Note: the PDK is modified. The flow below ran on IHP SG13G2 with a modified .lib file, in which the cells' delays, pin capacitances and power were randomly rescaled. The results are therefore not those of the original IHP SG13G2. The other PDK files (.lef, .gds, wire RC) are unchanged.

$ cat src/rtl/alu_cmd_frontend.sv
// alu_cmd_frontend: turns 3-byte command frames (header A<op>, operand A,
// operand B) from a UART receiver into ALU operand/opcode registers, waits a
// fixed ALU latency, then returns the 8-bit result through a valid/ready
// transmit port. Malformed or unexpected bytes bump a saturating error count.
//
// Build option: define ALU_CMD_TIMEOUT_EN to enable an inter-byte gap timeout
// while a frame is partially received (GET_A/GET_B). Without it the frame
// waits indefinitely and TIMEOUT_CYCLES has no hardware effect.
//
// Note: reset_n is an active-high synchronous reset despite its name.
module alu_cmd_frontend #(
    parameter int ALU_LAT        = 2,
    parameter int TIMEOUT_CYCLES = 1000
) (
    input  logic       clk,
    input  logic       reset_n,
    input  logic [7:0] rx_data,
    input  logic       rx_valid,
    output logic [3:0] alu_op,
    output logic [3:0] alu_a,
    output logic [3:0] alu_b,
    input  logic [7:0] alu_result,
    output logic [7:0] tx_data,
    output logic       tx_valid,
    input  logic       tx_ready,
    output logic       busy,
    output logic [7:0] err_count
);

    typedef enum logic [2:0] {
        S_IDLE  = 3'd0,
        S_GET_A = 3'd1,
        S_GET_B = 3'd2,
        S_WAIT  = 3'd3,
        S_SEND  = 3'd4
    } state_t;

    // Elaboration-time guard against out-of-range configuration.
    if (ALU_LAT < 1 || ALU_LAT > 15 || TIMEOUT_CYCLES < 1 || TIMEOUT_CYCLES > 65535) begin : g_bad_param
        $error("alu_cmd_frontend: ALU_LAT must be 1..15 and TIMEOUT_CYCLES 1..65535");
    end

    // Counter value seen on the edge that should capture alu_result.
    localparam logic [3:0] LAT_LAST = 4'(ALU_LAT - 1);

    wire w_srst = reset_n;

    state_t     r_state, w_state_next;
    logic [3:0] r_opcode, w_opcode_next;
    logic [3:0] r_a, w_a_next;
    logic [3:0] r_alu_op, w_alu_op_next;
    logic [3:0] r_alu_a, w_alu_a_next;
    logic [3:0] r_alu_b, w_alu_b_next;
    logic [7:0] r_tx_data, w_tx_data_next;
    logic       r_tx_valid, w_tx_valid_next;
    logic [7:0] r_err_count, w_err_count_next;
    logic [3:0] r_lat_cnt, w_lat_cnt_next;
    logic       w_err;

`ifdef ALU_CMD_TIMEOUT_EN
    localparam logic [15:0] GAP_LAST = 16'(TIMEOUT_CYCLES - 1);
    logic [15:0] r_gap_cnt, w_gap_cnt_next;
`endif

    // Next-state, datapath and error-source decode.
    always_comb begin
        w_state_next     = r_state;
        w_opcode_next    = r_opcode;
        w_a_next         = r_a;
        w_alu_op_next    = r_alu_op;
        w_alu_a_next     = r_alu_a;
        w_alu_b_next     = r_alu_b;
        w_tx_data_next   = r_tx_data;
        w_tx_valid_next  = r_tx_valid;
        w_lat_cnt_next   = r_lat_cnt;
        w_err            = 1'b0;
`ifdef ALU_CMD_TIMEOUT_EN
        w_gap_cnt_next   = r_gap_cnt;
`endif
        case (r_state)
            S_IDLE: begin
                if (rx_valid) begin
                    if (rx_data[7:4] == 4'hA) begin
                        w_opcode_next = rx_data[3:0];
                        w_state_next  = S_GET_A;
`ifdef ALU_CMD_TIMEOUT_EN
                        w_gap_cnt_next = '0;
`endif
                    end else begin
                        w_err = 1'b1;
                    end
                end
            end
            S_GET_A, S_GET_B: begin
                if (rx_valid) begin
                    if (r_state == S_GET_A) begin
                        w_a_next     = rx_data[3:0];
                        w_state_next = S_GET_B;
                    end else begin
                        // All three ALU inputs change together on this edge.
                        w_alu_op_next  = r_opcode;
                        w_alu_a_next   = r_a;
                        w_alu_b_next   = rx_data[3:0];
                        w_lat_cnt_next = '0;
                        w_state_next   = S_WAIT;
                    end
`ifdef ALU_CMD_TIMEOUT_EN
                    w_gap_cnt_next = '0;
                end else if (r_gap_cnt == GAP_LAST) begin
                    // Abandon the partial frame; ALU outputs keep their values.
                    w_state_next = S_IDLE;
                    w_err        = 1'b1;
                end else begin
                    w_gap_cnt_next = r_gap_cnt + 16'd1;
`endif
                end
            end
            S_WAIT: begin
                w_err = rx_valid;
                if (r_lat_cnt == LAT_LAST) begin
                    w_tx_data_next  = alu_result;
                    w_tx_valid_next = 1'b1;
                    w_state_next    = S_SEND;
                end else begin
                    w_lat_cnt_next = r_lat_cnt + 4'd1;
                end
            end
            S_SEND: begin
                w_err = rx_valid;
                if (tx_ready) begin
                    w_tx_valid_next = 1'b0;
                    w_alu_op_next   = 4'h0;
                    w_state_next    = S_IDLE;
                end
            end
            default: begin
                w_state_next = S_IDLE;
            end
        endcase

        // One increment per cycle at most, saturating at 0xFF.
        w_err_count_next = (w_err && r_err_count != 8'hFF) ? r_err_count + 8'd1 : r_err_count;
    end

    // State and datapath registers with synchronous reset.
    always_ff @(posedge clk) begin
        if (w_srst) begin
            r_state     <= S_IDLE;
            r_opcode    <= '0;
            r_a         <= '0;
            r_alu_op    <= '0;
            r_alu_a     <= '0;
            r_alu_b     <= '0;
            r_tx_data   <= '0;
            r_tx_valid  <= 1'b0;
            r_err_count <= '0;
            r_lat_cnt   <= '0;
        end else begin
            r_state     <= w_state_next;
            r_opcode    <= w_opcode_next;
            r_a         <= w_a_next;
            r_alu_op    <= w_alu_op_next;
            r_alu_a     <= w_alu_a_next;
            r_alu_b     <= w_alu_b_next;
            r_tx_data   <= w_tx_data_next;
            r_tx_valid  <= w_tx_valid_next;
            r_err_count <= w_err_count_next;
            r_lat_cnt   <= w_lat_cnt_next;
        end
    end

`ifdef ALU_CMD_TIMEOUT_EN
    // Inter-byte gap counter, only meaningful while a frame is half received.
    always_ff @(posedge clk) begin
        if (w_srst) begin
            r_gap_cnt <= '0;
        end else begin
            r_gap_cnt <= w_gap_cnt_next;
        end
    end
`endif

    assign alu_op    = r_alu_op;
    assign alu_a     = r_alu_a;
    assign alu_b     = r_alu_b;
    assign tx_data   = r_tx_data;
    assign tx_valid  = r_tx_valid;
    assign err_count = r_err_count;
    assign busy      = (r_state != S_IDLE);

endmodule

$ cat config.mk
export PLATFORM = ihp-sg13g2
export DESIGN_NAME = alu_cmd_frontend
export DESIGN_NICKNAME = d
export VERILOG_FILES = /design/src/rtl/alu_cmd_frontend.sv
export SDC_FILE = /design/constraint.sdc
export NUM_CORES = 1
export LEC_CHECK = 0
export BUFFER_PORTS_ARGS = -buffer_cell sg13g2_buf_2
export CAP_MARGIN = 20
export CELL_PAD_IN_SITES_DETAIL_PLACEMENT = 1
export CELL_PAD_IN_SITES_GLOBAL_PLACEMENT = 1
export CORE_MARGIN = 20
export CORE_UTILIZATION = 40
export CTS_CLUSTER_SIZE = 5
export DETAILED_ROUTE_END_ITERATION = 8
export GPL_TIMING_DRIVEN = 0
export LIB_FILES = /design/modified/sg13g2_stdcell_typ_1p20V_25C.lib
export PLACE_DENSITY_LB_ADDON = 0.25
export SYNTH_ARGS = -nofsm -noshare
export SYNTH_HDL_FRONTEND = slang
export SYNTH_SLANG_ARGS = --single-unit
$ cat constraint.sdc
create_clock -name clk -period 1.3 [get_ports clk]
set_clock_uncertainty 0.2 [all_clocks]
set_input_delay 0.26 -clock clk [delete_from_list [all_inputs] [get_ports clk]]
set_output_delay 0.26 -clock clk [all_outputs]
set_load 0.005 [all_outputs]
$ cat ihp-sg13g2_excerpts/config.mk
# Some lines of ihp-sg13g2/config.mk
# The design's config.mk overrides what is set with ?=.
export DONT_USE_CELLS += \
sg13g2_lgcp_1 \
sg13g2_sighold \
sg13g2_slgcp_1 \
sg13g2_dfrbp_2
export MIN_ROUTING_LAYER    ?= Metal2
export MAX_ROUTING_LAYER    ?= Metal5
$ cat ihp-sg13g2_excerpts/tech.lef
# Some lines of ihp-sg13g2/lef/sg13g2_tech.lef
LAYER Metal1
  TYPE ROUTING ;
  DIRECTION HORIZONTAL ;
  PITCH 0.42 ;
  WIDTH 0.16 ;
END Metal1
LAYER Metal2
  TYPE ROUTING ;
  DIRECTION VERTICAL ;
  PITCH 0.48 ;
  WIDTH 0.20 ;
END Metal2
LAYER Metal3
  TYPE ROUTING ;
  DIRECTION HORIZONTAL ;
  PITCH 0.42 ;
  WIDTH 0.20 ;
END Metal3
LAYER Metal4
  TYPE ROUTING ;
  DIRECTION VERTICAL ;
  PITCH 0.48 ;
  WIDTH 0.20 ;
END Metal4
LAYER Metal5
  TYPE ROUTING ;
  DIRECTION HORIZONTAL ;
  PITCH 0.42 ;
  WIDTH 0.20 ;
END Metal5
# Some lines of ihp-sg13g2/lef/sg13g2_stdcell.lef
SITE CoreSite
  CLASS CORE ;
  SIZE 0.48 BY 3.78 ;
END CoreSite
$ cat ihp-sg13g2_excerpts/setRC.tcl
# Some lines of ihp-sg13g2/setRC.tcl
# kohm/um and pF/um, for estimates until the routed wires are extracted.
set_layer_rc -layer Metal2 -resistance 2.53519E-03 -capacitance 1.69121E-04
set_layer_rc -layer Metal3 -resistance 1.54329E-03 -capacitance 1.82832E-04
set_layer_rc -layer Metal4 -resistance 6.31424E-04 -capacitance 1.66454E-04
set_layer_rc -layer Metal5 -resistance 6.84051E-04 -capacitance 8.57431E-05
set_wire_rc -signal -resistance 2.07259E-03 -capacitance 1.73072E-04
set_wire_rc -clock -resistance 2.48603E-03 -capacitance 1.44812E-04
$ cat ihp-sg13g2_excerpts/modified/cells.lib
/* modified .lib: these are not the original PDK's values */
/* An excerpt, not the whole library; the values are the modified ones that the flow read. Cells:
   for some kinds of gate, the type with the most instances after synthesis (run 1). It also covers
   part of the worst setup path after layout (run 1). Delay tables are given for some arcs of that
   path, cut to the rows and columns near its slews and loads. The other tables are samples, cut to
   their first index points. Other cells, attributes and tables are omitted. */
/* /design/modified/sg13g2_stdcell_typ_1p20V_25C.lib (modified) */
library (sg13g2_stdcell_typ_1p20V_25C) {
  delay_model : table_lookup;
  capacitive_load_unit (1,pf);
  leakage_power_unit : "1pW";
  time_unit : "1ns";
  voltage_unit : "1V";
  input_threshold_pct_fall : 50;
  input_threshold_pct_rise : 50;
  nom_voltage : 1.2;
  output_threshold_pct_fall : 50;
  output_threshold_pct_rise : 50;
  slew_lower_threshold_pct_fall : 20;
  slew_lower_threshold_pct_rise : 20;
  slew_upper_threshold_pct_fall : 80;
  slew_upper_threshold_pct_rise : 80;
  power_lut_template (POWER_7x7ds1) {
    variable_1 : input_transition_time;
    variable_2 : total_output_net_capacitance;
  }
  lu_table_template (TIMING_DELAY_7x7ds1) {
    variable_1 : input_net_transition;
    variable_2 : total_output_net_capacitance;
  }
  power_lut_template (passive_POWER_7x1ds1) {
    variable_1 : input_transition_time;
  }
  cell (sg13g2_a21oi_1) {
    area : 9.072;
    cell_leakage_power : 144.241;
    pin (Y) {
      direction : "output";
      function : "!((A1*A2)+B1)";
      internal_power () {
        related_pin : "B1";
        rise_power (POWER_7x7ds1) {
          index_1 ("0.0186, 0.0966, 0.174");
          index_2 ("0.001, 0.0234, 0.039");
          values ( \
            "0.00189611, 0.00227442, 0.00223953", \
            "0.00184585, 0.00206401, 0.00210462", \
            "0.00197606, 0.00199928, 0.00204959" \
          );
        }
      }
    }
    pin (A1) {
      direction : "input";
      capacitance : 0.00247141;
      rise_capacitance : 0.00244845;
      fall_capacitance : 0.00249437;
    }
    pin (A2) {
      direction : "input";
      capacitance : 0.00250058;
      rise_capacitance : 0.00253857;
      fall_capacitance : 0.00246259;
    }
    pin (B1) {
      direction : "input";
      capacitance : 0.0023602;
      rise_capacitance : 0.00241802;
      fall_capacitance : 0.00230239;
    }
  }
  cell (sg13g2_a21oi_2) {
    area : 14.5152;
    pin (Y) {
      direction : "output";
      function : "!((A1*A2)+B1)";
      timing () {
        related_pin : "A1";
        timing_sense : negative_unate;
        timing_type : combinational;
        cell_rise (TIMING_DELAY_7x7ds1) {
          index_1 ("0.0186, 0.0966, 0.174");
          index_2 ("0.001, 0.0468");
          values ( \
            "0.027748, 0.116038", \
            "0.0437436, 0.13708", \
            "0.0521557, 0.154714" \
          );
        }
      }
    }
    pin (A1) {
      direction : "input";
      capacitance : 0.00476669;
      rise_capacitance : 0.00472165;
      fall_capacitance : 0.00481173;
    }
    pin (A2) {
      direction : "input";
      capacitance : 0.00498583;
      rise_capacitance : 0.00506052;
      fall_capacitance : 0.00491114;
    }
    pin (B1) {
      direction : "input";
      capacitance : 0.00462489;
      rise_capacitance : 0.00474095;
      fall_capacitance : 0.00450882;
    }
  }
  cell (sg13g2_and2_1) {
    area : 9.072;
    cell_leakage_power : 105.96;
    pin (X) {
      direction : "output";
      function : "(A*B)";
      timing () {
        related_pin : "A";
        timing_sense : positive_unate;
        timing_type : combinational;
        cell_rise (TIMING_DELAY_7x7ds1) {
          index_1 ("0.0186, 0.0966");
          index_2 ("0.001, 0.0234, 0.039");
          values ( \
            "0.0636456, 0.129679, 0.171634", \
            "0.0945477, 0.161515, 0.203397" \
          );
        }
      }
    }
    pin (A) {
      direction : "input";
      capacitance : 0.00226288;
      rise_capacitance : 0.00226449;
      fall_capacitance : 0.00226126;
    }
    pin (B) {
      direction : "input";
      capacitance : 0.00225715;
      rise_capacitance : 0.00230465;
      fall_capacitance : 0.00220964;
    }
  }
  cell (sg13g2_buf_1) {
    area : 7.2576;
    cell_leakage_power : 113.627;
    pin (X) {
      direction : "output";
      function : "A";
    }
    pin (A) {
      direction : "input";
      capacitance : 0.0026029;
      rise_capacitance : 0.00263664;
      fall_capacitance : 0.00256916;
    }
  }
  cell (sg13g2_buf_8) {
    area : 23.5872;
    pin (X) {
      direction : "output";
      function : "A";
      timing () {
        related_pin : "A";
        timing_sense : positive_unate;
        timing_type : combinational;
        cell_rise (TIMING_DELAY_7x7ds1) {
          index_1 ("0.0186, 0.0966");
          index_2 ("0.001, 0.1872");
          values ( \
            "0.0430202, 0.0991075", \
            "0.0721324, 0.129125" \
          );
        }
      }
    }
    pin (A) {
      direction : "input";
      capacitance : 0.00985065;
      rise_capacitance : 0.0100152;
      fall_capacitance : 0.00968613;
    }
  }
  cell (sg13g2_dfrbpq_1) {
    area : 48.9888;
    cell_leakage_power : 403.308;
    pin (Q) {
      direction : "output";
      function : "IQ";
    }
    pin (CLK) {
      direction : "input";
      capacitance : 0.00213265;
      rise_capacitance : 0.0022864;
      fall_capacitance : 0.00195328;
      internal_power () {
        rise_power (passive_POWER_7x1ds1) {
          index_1 ("0.0186, 0.0966");
          values ( \
            "0.013698, 0.013219" \
          );
        }
      }
    }
    pin (D) {
      direction : "input";
      capacitance : 0.00109311;
      rise_capacitance : 0.00108534;
      fall_capacitance : 0.00110088;
    }
    pin (RESET_B) {
      direction : "input";
      capacitance : 0.00391673;
      rise_capacitance : 0.00392437;
      fall_capacitance : 0.00391035;
    }
    ff (IQ,IQN) {
      clear : "RESET_B'";
      clocked_on : "CLK";
      next_state : "D";
    }
  }
  cell (sg13g2_dfrbpq_2) {
    area : 50.8032;
    pin (Q) {
      direction : "output";
      function : "IQ";
      timing () {
        related_pin : "CLK";
        timing_sense : non_unate;
        timing_type : rising_edge;
        cell_rise (TIMING_DELAY_7x7ds1) {
          index_1 ("0.0186, 0.0966");
          index_2 ("0.001, 0.0468");
          values ( \
            "0.169154, 0.241637", \
            "0.207078, 0.279553" \
          );
        }
      }
    }
    pin (CLK) {
      direction : "input";
      capacitance : 0.00213988;
      rise_capacitance : 0.00229388;
      fall_capacitance : 0.0019602;
    }
    pin (D) {
      direction : "input";
      capacitance : 0.00109593;
      rise_capacitance : 0.00108826;
      fall_capacitance : 0.00110359;
    }
    pin (RESET_B) {
      direction : "input";
      capacitance : 0.00395065;
      rise_capacitance : 0.00395863;
      fall_capacitance : 0.00394401;
    }
    ff (IQ,IQN) {
      clear : "RESET_B'";
      clocked_on : "CLK";
      next_state : "D";
    }
  }
  cell (sg13g2_inv_1) {
    area : 5.4432;
    cell_leakage_power : 90.0946;
    pin (Y) {
      direction : "output";
      function : "!(A)";
      timing () {
        related_pin : "A";
        timing_sense : negative_unate;
        timing_type : combinational;
        cell_rise (TIMING_DELAY_7x7ds1) {
          index_1 ("0.0186, 0.0966");
          index_2 ("0.001, 0.0234, 0.039");
          values ( \
            "0.0115162, 0.0475423, 0.0717567", \
            "0.0223067, 0.0713322, 0.0965115" \
          );
        }
      }
    }
    pin (A) {
      direction : "input";
      capacitance : 0.00260938;
      rise_capacitance : 0.00265647;
      fall_capacitance : 0.0025623;
    }
  }
  cell (sg13g2_mux2_1) {
    area : 18.144;
    cell_leakage_power : 199.535;
    pin (X) {
      direction : "output";
      function : "(!S*A0)+(S*A1)";
      timing () {
        related_pin : "A0";
        timing_sense : positive_unate;
        timing_type : combinational;
        cell_rise (TIMING_DELAY_7x7ds1) {
          index_1 ("0.0186, 0.0966");
          index_2 ("0.001, 0.0234");
          values ( \
            "0.0513233, 0.0972002", \
            "0.0743939, 0.120487" \
          );
        }
      }
      internal_power () {
        related_pin : "S";
        rise_power (POWER_7x7ds1) {
          index_1 ("0.0186, 0.0966");
          index_2 ("0.001, 0.0234, 0.039");
          values ( \
            "0.00853216, 0.00888993, 0.00891578", \
            "0.0084463, 0.00878593, 0.00884082" \
          );
        }
      }
    }
    pin (A0) {
      direction : "input";
      capacitance : 0.00261372;
      rise_capacitance : 0.00265363;
      fall_capacitance : 0.0025738;
    }
    pin (A1) {
      direction : "input";
      capacitance : 0.00271153;
      rise_capacitance : 0.00275129;
      fall_capacitance : 0.00267178;
    }
    pin (S) {
      direction : "input";
      capacitance : 0.00474729;
      rise_capacitance : 0.00479079;
      fall_capacitance : 0.00470379;
    }
  }
  cell (sg13g2_nand2_1) {
    area : 7.2576;
    cell_leakage_power : 95.0574;
    pin (Y) {
      direction : "output";
      function : "!(A*B)";
    }
    pin (A) {
      direction : "input";
      capacitance : 0.00291479;
      rise_capacitance : 0.00295692;
      fall_capacitance : 0.00287266;
    }
    pin (B) {
      direction : "input";
      capacitance : 0.0030079;
      rise_capacitance : 0.00312699;
      fall_capacitance : 0.0028888;
    }
  }
  cell (sg13g2_nand2_2) {
    area : 10.8864;
    pin (Y) {
      direction : "output";
      function : "!(A*B)";
      timing () {
        related_pin : "B";
        timing_sense : negative_unate;
        timing_type : combinational;
        cell_fall (TIMING_DELAY_7x7ds1) {
          index_1 ("0.0186, 0.0966, 0.174");
          index_2 ("0.001, 0.0468");
          values ( \
            "0.0288442, 0.114539", \
            "0.0493257, 0.146332", \
            "0.0608246, 0.173465" \
          );
        }
      }
    }
    pin (A) {
      direction : "input";
      capacitance : 0.00564754;
      rise_capacitance : 0.00574106;
      fall_capacitance : 0.00555402;
    }
    pin (B) {
      direction : "input";
      capacitance : 0.00577026;
      rise_capacitance : 0.00601183;
      fall_capacitance : 0.00552869;
    }
  }
  cell (sg13g2_nor2b_1) {
    area : 9.072;
    cell_leakage_power : 100.299;
    pin (Y) {
      direction : "output";
      function : "!(A+!B_N)";
    }
    pin (A) {
      direction : "input";
      capacitance : 0.00339124;
      rise_capacitance : 0.00347696;
      fall_capacitance : 0.00330551;
    }
    pin (B_N) {
      direction : "input";
      capacitance : 0.00262848;
      rise_capacitance : 0.00266351;
      fall_capacitance : 0.00259346;
    }
  }
  cell (sg13g2_nor2b_2) {
    area : 12.7008;
    pin (Y) {
      direction : "output";
      function : "!(A+!B_N)";
      timing () {
        related_pin : "B_N";
        timing_sense : positive_unate;
        timing_type : combinational;
        cell_rise (TIMING_DELAY_7x7ds1) {
          index_1 ("0.0186, 0.0966");
          index_2 ("0.001, 0.0468");
          values ( \
            "0.069916, 0.190444", \
            "0.10376, 0.224393" \
          );
        }
      }
    }
    pin (A) {
      direction : "input";
      capacitance : 0.00657911;
      rise_capacitance : 0.00676046;
      fall_capacitance : 0.00639778;
    }
    pin (B_N) {
      direction : "input";
      capacitance : 0.00310935;
      rise_capacitance : 0.00316102;
      fall_capacitance : 0.00305767;
    }
  }
  cell (sg13g2_nor4_2) {
    area : 21.7728;
    pin (Y) {
      direction : "output";
      function : "!(A+B+C+D)";
      timing () {
        related_pin : "C";
        timing_sense : negative_unate;
        timing_type : combinational;
        cell_rise (TIMING_DELAY_7x7ds1) {
          index_1 ("0.0186, 0.0966, 0.174");
          index_2 ("0.001, 0.0468");
          values ( \
            "0.0814257, 0.32619", \
            "0.102497, 0.34944", \
            "0.116661, 0.371056" \
          );
        }
      }
    }
    pin (A) {
      direction : "input";
      capacitance : 0.0066803;
      rise_capacitance : 0.00660313;
      fall_capacitance : 0.00675746;
    }
    pin (B) {
      direction : "input";
      capacitance : 0.00663191;
      rise_capacitance : 0.00661178;
      fall_capacitance : 0.00665202;
    }
    pin (C) {
      direction : "input";
      capacitance : 0.00657959;
      rise_capacitance : 0.00661217;
      fall_capacitance : 0.00654701;
    }
    pin (D) {
      direction : "input";
      capacitance : 0.00641941;
      rise_capacitance : 0.00663367;
      fall_capacitance : 0.00620514;
    }
  }
  cell (sg13g2_o21ai_1) {
    area : 9.072;
    cell_leakage_power : 87.3816;
    pin (Y) {
      direction : "output";
      function : "!((A1+A2)*B1)";
      timing () {
        related_pin : "A1";
        timing_sense : negative_unate;
        timing_type : combinational;
        cell_rise (TIMING_DELAY_7x7ds1) {
          index_1 ("0.0186, 0.0966");
          index_2 ("0.001, 0.0234");
          values ( \
            "0.0581521, 0.194555", \
            "0.082953, 0.222748" \
          );
        }
      }
    }
    pin (A1) {
      direction : "input";
      capacitance : 0.00306811;
      rise_capacitance : 0.0031524;
      fall_capacitance : 0.00298382;
    }
    pin (A2) {
      direction : "input";
      capacitance : 0.00303995;
      rise_capacitance : 0.00321006;
      fall_capacitance : 0.00286983;
    }
    pin (B1) {
      direction : "input";
      capacitance : 0.00292076;
      rise_capacitance : 0.00300265;
      fall_capacitance : 0.00283887;
    }
  }
  cell (sg13g2_or3_1) {
    area : 12.7008;
    cell_leakage_power : 81.6884;
    pin (X) {
      direction : "output";
      function : "(A+B+C)";
      timing () {
        related_pin : "A";
        timing_sense : positive_unate;
        timing_type : combinational;
        cell_rise (TIMING_DELAY_7x7ds1) {
          index_1 ("0.0186, 0.0966, 0.174");
          index_2 ("0.001, 0.0234, 0.039");
          values ( \
            "0.0387338, 0.0793182, 0.105544", \
            "0.0632652, 0.104086, 0.130288", \
            "0.0799434, 0.12142, 0.147599" \
          );
        }
      }
    }
    pin (A) {
      direction : "input";
      capacitance : 0.00223104;
      rise_capacitance : 0.00224014;
      fall_capacitance : 0.00222195;
    }
    pin (B) {
      direction : "input";
      capacitance : 0.00217376;
      rise_capacitance : 0.00220537;
      fall_capacitance : 0.00214216;
    }
    pin (C) {
      direction : "input";
      capacitance : 0.00206665;
      rise_capacitance : 0.00214948;
      fall_capacitance : 0.00198383;
    }
  }
  cell (sg13g2_tiehi) {
    area : 7.2576;
    cell_leakage_power : 47.0335;
    pin (L_HI) {
      direction : "output";
      function : "1";
    }
  }
  cell (sg13g2_xnor2_1) {
    area : 14.5152;
    cell_leakage_power : 216.191;
    pin (Y) {
      direction : "output";
      function : "!(A^B)";
      timing () {
        related_pin : "A";
        timing_sense : non_unate;
        timing_type : combinational;
        cell_rise (TIMING_DELAY_7x7ds1) {
          index_1 ("0.0186, 0.0966, 0.174");
          index_2 ("0.001, 0.0234");
          values ( \
            "0.0310058, 0.106257", \
            "0.0467045, 0.124592", \
            "0.0564569, 0.140429" \
          );
        }
      }
    }
    pin (A) {
      direction : "input";
      capacitance : 0.0053407;
      rise_capacitance : 0.00537223;
      fall_capacitance : 0.00530917;
    }
    pin (B) {
      direction : "input";
      capacitance : 0.00483389;
      rise_capacitance : 0.00485413;
      fall_capacitance : 0.00481366;
    }
  }
}
(results with the modified .lib)
## Word-level counts from Yosys, hierarchy flattened

Cells that the tools add are included.

- Logic and storage cells: 64
- Latch bits: 0
- Memories: 0
- Output and inout port bits: 30
- Bits in registers: 44
- Bits in read-only memories: 0
- Bits of input ports: 20
- Bits in writable memories: 0

- Magnitude comparators: 0
- $add $sub $neg: 2
- Bitwise gates (word level): 1
- Div/mod/pow operators: 0
- Eq/ne operators: 14
- Reductions and logical operators: 16
- Shift-type cells: 0
- $mul: 0
- Muxes and demuxes: 21

Operators with widths:

| kind | number |
|---|---|
| $mux 4 | 6 |
| $pmux 4 s2 | 2 |
| $mux 3 | 5 |
| $ne 2x2->1 const B | 7 |
| $pmux 3 s4 | 1 |
| $reduce_and 3->1 | 4 |
| $add 8x1->8 const B | 1 |
| $ne 8x8->1 const B | 1 |
| $reduce_and 4->1 | 2 |
| $eq 3x2->1 const B | 2 |
| $reduce_bool 2->1 | 3 |
| $mux 1 | 5 |
| $reduce_and 5->1 | 1 |
| $add 4x1->4 const B | 1 |
| $eq 4x1->1 const B | 1 |
| $eq 4x4->1 const B | 1 |
| $pmux 1 s2 | 2 |
| $reduce_or 2->1 | 2 |
| $eq 3x1->1 const B | 1 |
| $eq 3x3->1 const B | 1 |
| $logic_not 3->1 | 1 |
| $reduce_bool 3->1 | 1 |
| $reduce_and 2->1 | 1 |
| $logic_and 1x1->1 | 1 |
| $not 1->1 | 1 |

## Longest topological paths before layout

Gate-level depths: netlist (run 1).

- Depth after elaboration: 5
- Depth in mapped cells: 6
- Gate-level depth less buffers: 5

## Worst setup path after synthesis (run 1)

Ideal clock, no wire load.

- Kind: register to register
- Start point: register r_state[1]
- End point: register r_tx_data[0], in the netlist tx_data[0]
- Data required time: 981 ps
- Arrival: 841 ps
- Library setup time: 119 ps
- Buffers on the path: 1
- Clock period less this slack: 1161 ps
- Slack: 139 ps
- Cell stages (with the launch flop): 7
- Path through: dfrbpq_1 nor2b_2 nand2_2 nor4_2 buf_8 nand2_2 a21oi_2

- Word-level cells in the longest chain between the ends: 2

Ends and longest elaborated chain:

| what | RTL line | source |
|---|---|---|
| start: declaration | 48 | `state_t r_state, w_state_next;` |
| start signal: assignment | 159 | `r_state <= w_state_next;` |
| $eq 3x2->1 | 80 | `case (r_state)` |
| $reduce_and 2->1 (no line) | - |  |
| end signal: assignment | 165 | `r_tx_data <= w_tx_data_next;` |
| end: declaration | 54 | `logic [7:0] r_tx_data, w_tx_data_next;` |

No other way between the ends.
A chain may end at the register's enable or synchronous reset.

## Worst setup path in the final report (run 1)

- Start point: register r_state[1]
- End point: register r_tx_data[5], in the netlist tx_data[5]

Same word-level chain as after synthesis.

## Use of the excerpt's cells after synthesis (run 1)

Cells by type:

| cell | number | area of all instances (um^2) |
|---|---|---|
| dfrbpq_1 | 44 | 2155.5 |
| nand2_1 | 26 | 188.7 |
| a21oi_1 | 21 | 190.5 |
| nor2b_1 | 17 | 154.2 |
| mux2_1 | 14 | 254.0 |
| and2_1 | 11 | 99.8 |
| a21oi_2 | 9 | 130.6 |
| nand2_2 | 9 | 98.0 |
| buf_1 | 8 | 58.1 |
| inv_1 | 5 | 27.2 |
| o21ai_1 | 4 | 36.3 |
| nor4_2 | 2 | 43.5 |
| buf_8 | 1 | 23.6 |
| xnor2_1 | 1 | 14.5 |
| nor2b_2 | 1 | 12.7 |
| or3_1 | 1 | 12.7 |
| tiehi | 1 | 7.3 |
| types not in the excerpt (13) | 57 | 555.1 |
| total | 232 | 4062.3 |

## Cell delays on the worst setup path of the routed design (run 1)

Loads are pin plus wire capacitance. Wire resistance can move a delay away from a plain table lookup.

- Kind: register to register
- Clock arrival at the launching flip-flop: 0.1697 ns

Arc by arc:

| cell | pins | edge in and out | wire delay to the input (ns) | input transition (ns) | fanout | load (pF) | cell delay (ns) |
|---|---|---|---|---|---|---|---|
| dfrbpq_2 | CLK to Q | rise to rise | 0.0000 | 0.0331 | 2 | 0.0127 | 0.1946 |
| buf_4 | A to X | rise to rise | 0.0001 | 0.0397 | 8 | 0.0310 | 0.0821 |
| nor2b_2 | B_N to Y | rise to rise | 0.0002 | 0.0359 | 3 | 0.0162 | 0.1173 |
| nand2_2 | B to Y | rise to fall | 0.0002 | 0.0765 | 2 | 0.0114 | 0.0654 |
| nor4_2 | C to Y | fall to rise | 0.0001 | 0.0577 | 2 | 0.0093 | 0.1367 |
| buf_2 | A to X | rise to rise | 0.0001 | 0.1236 | 2 | 0.0174 | 0.0982 |
| buf_8 | A to X | rise to rise | 0.0003 | 0.0376 | 3 | 0.0314 | 0.0592 |
| buf_8 | A to X | rise to rise | 0.0001 | 0.0223 | 8 | 0.0662 | 0.0637 |
| nand2_2 | B to Y | rise to fall | 0.0002 | 0.0343 | 1 | 0.0106 | 0.0514 |
| a21oi_2 | A1 to Y | fall to rise | 0.0002 | 0.0372 | 1 | 0.0058 | 0.0410 |

- Arrival: 1.0807 ns
- Data required time: 1.1487 ns
- Slack: 0.0680 ns

(results with the modified .lib)
==> out/results.ini, run 1 <==
[worst_setup_path]
start_kind = flop
cp.required_ns = 1.15
crit_family = simple AND/OR/NAND/NOR gates
path_cells = buf_4, nor2b_2, nand2_2, nor4_2, buf_2, buf_8, buf_8, nand2_2, a21oi_2
crit_cells = 9
cp_slowest_stage_delay_ns = 0.19
crit_type = flop to flop
ff2ff_path_depth = 9
cp_slowest_cell = dfrbpq_2
critPathMaxFanout = 8
end_kind = flop
cp_data_arrival_time_ns = 1.08
worst-path-buf-inv = 4

[cts]
cts_root_buf = buf_4
clock_path_buffers = 2
insertion_delay_ns = 0.17
cts_max_level = 3
clk_pin_slew_worst_paths_ns = 0.03
numCtsBuffers = 9
clock_sinks = 44
cts_tree = built

[grt]
grt_pass1_vias = 2002
grt-ovfl-total = 0
grt_pass1_wl_mm = 12.9
antenna_found_initial = 0
grt_usage_pct = 5.92
grt_start_max_net_pins = 9

[yosys]
synth_area_um2 = 4060
ys_seq_area_share_pct = 53.1
synth_comb_area_leader = simple AND/OR/NAND/NOR gates
ys_top_cells_by_area = dfrbpq_1 (53%), mux2_1 (6.3%), a21oi_1 (4.7%)
synth_warnings = 1
syn_avg_cell_area_um2 = 17.5
post-synth-top-count-cell = dfrbpq_1
synth_cell_types = 30
synth_top_area_share_pct = 53.1
synth_xor_area_share_pct = 0.357
yosys_register_bits = 44
synth_simple_gate_area_share_pct = 26.4
syn_inst = 232
netlist_top_cells_count = dfrbpq_1 (44), nand2_1 (26), a21oi_1 (21), nor2b_1 (17), mux2_1 (14)
synthFlopType = dfrbpq_1
synth_top_area_cell = dfrbpq_1
synth-compound-area-share_pct = 11.1
synth_mux_area_share_pct = 6.25

[floorplan]
rows = 25
tap_cells = 0
io_pins = 50
initial_core_util_pct = 42.9
die_area_um2 = 19800
chipHeight_um = 141
fp.dieW_um = 141
core_um2 = 9480

[drt]
wl_per_cell_um = 23.7
routed_wl_mm = 8.31
route.detailed.drc = 0
ant_nets = 0
avgViaCountPerCell = 5.13
dr_total_vias = 1795
drt_iter0_markers = 65
first_pass_iters = 4

[sta]
hold_viol_final = 0
fmax_mhz = 812
setup_viol = 0
relSlewSlack_pct = 89.5
tightest_slew_ns = 0.263
rsz0062_at_grt = false
maxSlewViolCount = 0
setup_ws_ns = 0.0680
drv_fanout = 0
fin_crit_ns = 1.23
finalCritPeriodShare_pct = 94.8

[placed_design]
pre_cts_slack_ns = -0.211
gp_congestion = 0.488
portBuffers = 48
hpwl_mm = 6.48
postPlaceCellArea_um2 = 4880

[layout]
final_area_um2 = 5130
diodes = 0
syn_to_final_growth_pct = 26.2
nNetsFinal = 368
drive_gt1_share_pct = 26.6
fin_util_pct = 54.1

[power_and_ir_drop]
powerDensity_nw_per_um2 = 578
power_uw = 2960
ir_drop_mv = 6.38
leakage_uw = 0.220

[min_path]
hold_path_depth = 3
hold_path_class = input pin to flop

[outcome]
status = complete, no violations

[flow_run]
drv_cap = 0

## cell type report
type,count,area (µm²)
tie cells,44,319
inverters,5,27.2
multi-input cells,173,1810
flip-flops and latches,44,2160
fillers,646,4350
plain buffers,9,81.6
clock buffers,13,160
repair buffers,62,575
## cells by family (layout without fill, tap and decap cells)
family | count (synthesis) | count (layout)
AND/OR/NAND/NOR | 116 | 116
multiplexers | 14 | 14
buffers and inverters | 14 | 89
other | 1 | 44
XOR/XNOR | 1 | 1
flip-flops | 44 | 44
AO/OA/AOI/OAI | 42 | 42
## stage by stage
stage,hold slack (ns),setup TNS [ns],instances
after global routing,0.000789,0,350
after floorplan,0.0478,0,275
after global placement,0.0550,-1.05,323
after CTS,0.00511,0,349
final,0.0166,0,350
after detailed placement,0.0623,-1.66,333
## worst min-delay path: stages
cell and delay, ns:
buf_2 0.05, nand2_2 0.02, a21oi_2 0.02
## metal layers
metal	GRT usage [%]	vias up	wire length [µm]
Metal1	-	1011	-
Metal2	15.9	778	4930
Metal3	8.70	6	3340
Metal4	0	0	38
Metal5	0	-	0
## repair_timing
item | 4_1_cts | 5_1_grt
pin swaps | 0 | 2
gates resized for setup | 4 | 7
hold buffers | 0 | 1
hold endpoints to repair | 0 | 1
setup buffers | 3 | 0
endpoints found under the setup margin | 9 | 12
## placed cells by master (no fill, tap or decap), drive strengths merged
master,netlist,routed
nand3,4,4
dlygate4sd3,0,1
inv,5,5
nor4,4,4
nor2b,18,18
nor3,11,11
or3,1,1
a21oi,30,30
o21ai,4,4
mux2,14,14
nand2,35,35
and3,3,3
buf,9,83
or2,1,1
nand3b,1,1
tiehi,1,44
nand2b,12,12
xnor2,1,1
a22oi,4,4
and2,11,11
nor2,15,15
dfrbpq,44,44
a21o,4,4
## sequential cells by signal, summed over array words and instances, names as in the netlist
| name | flops |
|---|---|
| r_lat_cnt | 4 |
| r_state | 3 |
| alu_b | 4 |
| alu_a | 4 |
| tx_data | 8 |
| r_opcode | 4 |
| tx_valid | 1 |
| alu_op | 4 |
| err_count | 8 |
| r_a | 4 |
## final timing paths
path / from / to / slack, ns
worst min-delay path: alu_result[2] / tx_data[2] / 0.02
worst min register to register: alu_b[0] / alu_b[0] / 0.07
worst max-delay path: r_state[1] / tx_data[5] / 0.07
worst max register to register: r_state[1] / tx_data[5] / 0.07
## power breakdown
group | total [µW] | switching, µW | internal (µW)
sequential | 2290 | 5.32 | 2290
clock | 572 | 277 | 295
combinational | 101 | 61.9 | 39.4
(Power assumes the default switching activity.)
==> run 2, diff against run 1 <==
--- a/config.mk
+++ b/config.mk
@@ -9,6 +9,7 @@
 export CAP_MARGIN = 20
 export CELL_PAD_IN_SITES_DETAIL_PLACEMENT = 1
 export CELL_PAD_IN_SITES_GLOBAL_PLACEMENT = 1
+export CORE_ASPECT_RATIO = 0.9
 export CORE_MARGIN = 20
 export CORE_UTILIZATION = 40
 export CTS_CLUSTER_SIZE = 5
(results with the modified .lib)
==> run 2 against run 1 <==
Utilization is 0.36 points higher. First-iteration DRC count increased by 88%. Sequential power is essentially flat. Hold slack worse by 0.0047 ns. Largest cell class unchanged. Count of clock-buffer cells in the layout unchanged. Non-clock buffer count is 5 higher. Final cell count rose by 1.4%. Global-route usage up 0.23 points. Routed wire length is 3.5% higher. Flip-flop and latch count is the same. Worst setup slack improved by 0.029 ns.
==> out/results.ini, run 2 (synthesized netlist as in run 1, its figures left out) <==
[min_path]
hold_path_class = input pin to flop
min_from = alu_result[0]

[sta]
setup_ws_ns = 0.0968
maxSlewViolCount = 0
fmax_mhz = 831
whs_ns = 0.0119
relSlewSlack_pct = 90.6
rsz0062_at_grt = false
drv_fanout = 0
finalCritPeriodShare_pct = 92.6
fin_setup_tns_ns = 0
hold_viol_final = 0
setup_viol = 0
fin_crit_ns = 1.20
tightest_slew_ns = 0.236

[power_and_ir_drop]
ir_drop_mv = 6.86
power_uw = 2980
p_int_uw = 2630
comb_power_share_pct = 3.8
leakage_uw = 0.221
switchingPower_uw = 355
p_sw_share_pct = 11.9
clkPwrFrac_pct = 19.4
seq_power_share_pct = 76.8
powerDensity_nw_per_um2 = 572

[floorplan]
rows = 24
chipHeight_um = 136
core_um2 = 9580
die_area_um2 = 19800
io_pins = 50
tap_cells = 0
initial_core_util_pct = 42.4
fp.dieW_um = 146

[worst_setup_path]
end_kind = primary output
start_kind = flop
cp_data_arrival_time_ns = 0.74
cp_slowest_stage_delay_ns = 0.27
worstSetupStartpoint = r_state[0]
critPathMaxFanout = 8
reg2reg_from = r_state[1]
cp_slowest_cell = dfrbpq_1
cp.required_ns = 0.84
path_cells = nor2_2, nand2_1, buf_2
crit_type = flop to primary output

[drt]
ant_nets = 0
wl_metal3_mm = 3.38
metal4_length_um = 176
top_layer = Metal4
first_pass_iters = 4
routed_wl_mm = 8.59
dr_total_vias = 1863
wl_per_cell_um = 24.2
wl_metal2_mm = 5.03
avgViaCountPerCell = 5.25
route.detailed.drc = 0
drt_iter0_markers = 122

[placed_design]
portBuffers = 48
gp_congestion = 0.495
pre_cts_slack_ns = -0.226
hpwl_mm = 6.66

[layout]
syn_to_final_growth_pct = 28.4
final_cell_mix = buf_2 (49), tiehi (44), dfrbpq_1 (43)
drive_gt1_share_pct = 26.2
nNetsFinal = 373
fillCellCount = 659
diodes = 0
mostFrequentLayoutCell = buf_2

[outcome]
status = complete, no violations

[cts]
clk_pin_slew_worst_paths_ns = 0.03
cts_max_level = 3
insertion_delay_ns = 0.18
cts_tree = built
cts_root_buf = buf_4
clock_path_buffers = 2
clock_sinks = 44
numCtsBuffers = 9

[grt]
grt-ovfl-total = 0
antenna_found_initial = 0
grt_usage_pct = 6.15
grt_start_max_net_pins = 9
grt_pass1_vias = 2027
grt_pass1_wl_mm = 13.3

[flow_run]
drv_cap = 0

[run 2: path summary, 6_finish.rpt]
check / slack, ns / to / cells past startpoint
max: 0.1 / busy / 3
min: 0.01 / tx_data[0] / 3
max reg2reg: 0.1 / alu_op[1] / 7
min reg2reg: 0.07 / alu_a[2] / 2
[run 2: power by group through the flow]
stage               clock [µW]  combinational (µW)  sequential [µW]
finish                     579                 112             2290
floorplan                    0                49.2             2310
detailed placement           0                97.7             2310
CTS                        604                 109             2290
global route               645                 125             2290
global placement             0                90.5             2310
[run 2: stage by stage]
stage	instance area [µm²]	std cells	util (%)
floorplan	4370	275	-
global placement	4810	323	50.2
detailed placement	4880	333	51.0
CTS	5160	352	53.9
global route	5210	355	54.4
finish	5210	355	54.4
[run 2: cell type report]
cell class	count	area, µm²	share of cell area [%]
flip-flops and latches	44	2160	41.4
repair buffers	68	668	12.8
inverters	5	27.2	0.522
plain buffers	8	74.4	1.43
multi-input cells	173	1810	34.7
clock buffers	13	160	3.06
tie cells	44	319	6.12
[run 2: metal layers]
| layer | global-route usage (%) | up-vias |
|---|---|---|
| Metal1 | - | 1019 |
| Metal2 | 16.8 | 818 |
| Metal3 | 8.84 | 26 |
| Metal4 | 0.0964 | 0 |
| Metal5 | 0 | - |
[run 2: repair_timing]
| action | in CTS | in global routing |
|---|---|---|
| hold buffers | 5 | 1 |
| endpoints found under the setup margin | 11 | 12 |
| setup buffers | 1 | 3 |
| pin swaps | 0 | 1 |
| gates resized for setup | 7 | 4 |
| endpoints found under the hold margin | 5 | 1 |
[run 2: worst max-delay path, delay by kind of cell, from the launching register on]
family                 cells  cell delay [ns]
DFF                        1             0.27
and+or+nand+nor            2             0.22
buffers and inverters      1             0.07
==> run 3, diff against run 2 <==
--- a/config.mk
+++ b/config.mk
@@ -11,7 +11,7 @@
 export CELL_PAD_IN_SITES_GLOBAL_PLACEMENT = 1
 export CORE_ASPECT_RATIO = 0.9
 export CORE_MARGIN = 20
-export CORE_UTILIZATION = 40
+export CORE_UTILIZATION = 41
 export CTS_CLUSTER_SIZE = 5
 export DETAILED_ROUTE_END_ITERATION = 8
 export GPL_TIMING_DRIVEN = 0
(results with the modified .lib)
==> run 3 against run 2 <==
Routed wire length down 4.9%. Via count down 3.3%. Global-route usage down 0.21 points. Critical endpoint is now tx_data[2]. Highest routed layer unchanged.
==> out/results.ini, run 3 (synthesized netlist as in run 1, its figures left out) <==
[grt]
antenna_found_initial = 0
grt-ovfl-total = 0
grt_pass1_wl_mm = 12.7
grt_usage_pct = 5.94
grt_start_max_net_pins = 9
grt_pass1_vias = 1947

[worst_setup_path]
end_kind = flop
cp.required_ns = 1.15
critPathMaxFanout = 8
start_kind = flop
crit_type = flop to flop
cp_data_arrival_time_ns = 1.09

[layout]
final_area_um2 = 5130
final-seq-area_um2 = 2160
multi_input_area_um2 = 1810
diodes = 0
mostFrequentLayoutCell = buf_2
final-instance-count-excl-fill = 351
nNetsFinal = 369
syn_to_final_growth_pct = 26.4
fillCellCount = 646
drive_gt1_share_pct = 26.2
final_cell_mix = buf_2 (52), dfrbpq_1 (44), tiehi (44)

[power_and_ir_drop]
ir_drop_mv = 7.45
power_uw = 2970
switchingPower_uw = 347
p_int_uw = 2620
clkPwrFrac_pct = 19.3
comb_power_share_pct = 3.5
p_sw_share_pct = 11.7
leakage_uw = 0.220
powerDensity_nw_per_um2 = 578
seq_power_share_pct = 77.1

[floorplan]
rows = 24
fp.dieW_um = 145
io_pins = 50
initial_core_util_pct = 42.8
tap_cells = 0
die_area_um2 = 19500
core_um2 = 9490
chipHeight_um = 134

[cts]
numCtsBuffers = 9
cts_tree = built
cts_max_level = 3
clock_path_buffers = 2
clk_pin_slew_worst_paths_ns = 0.03
cts_root_buf = buf_4
clock_sinks = 44
insertion_delay_ns = 0.17

[placed_design]
place_inst = 333
postPlaceCellArea_um2 = 4880
portBuffers = 48
hpwl_mm = 6.55
gp_congestion = 0.512

[drt]
drt_iter0_markers = 73
avgViaCountPerCell = 5.13
route.detailed.drc = 0
dr_total_vias = 1802
wl_per_cell_um = 23.3
first_pass_iters = 4
ant_nets = 0
routed_wl_mm = 8.17

[min_path]
hold_path_class = input pin to flop

[outcome]
status = complete, no violations

[sta]
maxSlewViolCount = 0
finalCritPeriodShare_pct = 94.8
rsz0062_at_grt = true
tightest_slew_ns = 0.235
fin_setup_tns_ns = 0
hold_viol_final = 0
fmax_mhz = 811
relSlewSlack_pct = 90.6
fin_crit_ns = 1.23
setup_viol = 0
drv_fanout = 0
whs_ns = 0.0133

[flow_run]
drv_cap = 0

## run 3: changes by cell type in the layout (fill, tap and decap cells not counted), sizes merged
cell,previous run,this run
buf,83,82
dlygate4sd3,6,3
## run 3: final cells by class
| cell class | instances | area share [%] |
|---|---|---|
| buffer | 9 | 1.59 |
| clock buffer | 13 | 3.11 |
| inverter | 5 | 0.530 |
| multi-input combinational | 173 | 35.2 |
| sequential | 44 | 42.0 |
| tie | 44 | 6.22 |
| timing repair buffer | 63 | 11.4 |
## run 3: repair_timing
action | 4_1_cts | 5_1_grt
hold endpoints to repair | 0 | 3
pin swaps | 0 | 1
setup endpoints to repair | 8 | 12
hold buffers | 0 | 3
setup buffers | 2 | 0
resized for setup | 4 | 4
## run 3: final timing paths
check,from,to,slack (ns),cells after the start
worst max-delay path,r_state[1],tx_data[2],0.07,9
worst min-delay path,alu_result[1],tx_data[1],0.01,3
worst max register to register,r_state[1],tx_data[2],0.07,9
worst min register to register,alu_b[0],alu_b[0],0.07,2
## run 3: critical path, cell delays in order, from the launching register on
cell      delay, ns
dfrbpq_1       0.19
buf_2          0.09
nor2b_2        0.11
nand2_2        0.06
nor4_2         0.11
buf_2          0.10
buf_8          0.06
buf_4          0.10
nand2_2        0.06
a21oi_2        0.04
## run 3: stage by stage
stage | setup slack (ns) | util (%)
CTS | 0.0253 | 53.4
global placement | -0.0777 | 50.7
floorplan | 0.139 | -
finish | 0.0672 | 54.1
global route | -0.0107 | 54.1
detailed placement | -0.211 | 51.4
## run 3: metal layers
layer   track usage [%]  wire (µm)  vias up
Metal3             8.61       3340       18
Metal2             16.2       4690      775
Metal4                0        138        0
Metal5                0          0        -
Metal1                -          -     1009
## run 3: power groups by stage
| stage | registers [µW] | clock network (µW) | logic (µW) |
|---|---|---|---|
| finish | 2290 | 574 | 104 |
| detailed placement | 2310 | 0 | 96.6 |
| global route | 2290 | 652 | 117 |
| CTS | 2290 | 605 | 97.2 |
| global placement | 2310 | 0 | 89.8 |
| floorplan | 2310 | 0 | 49.2 |
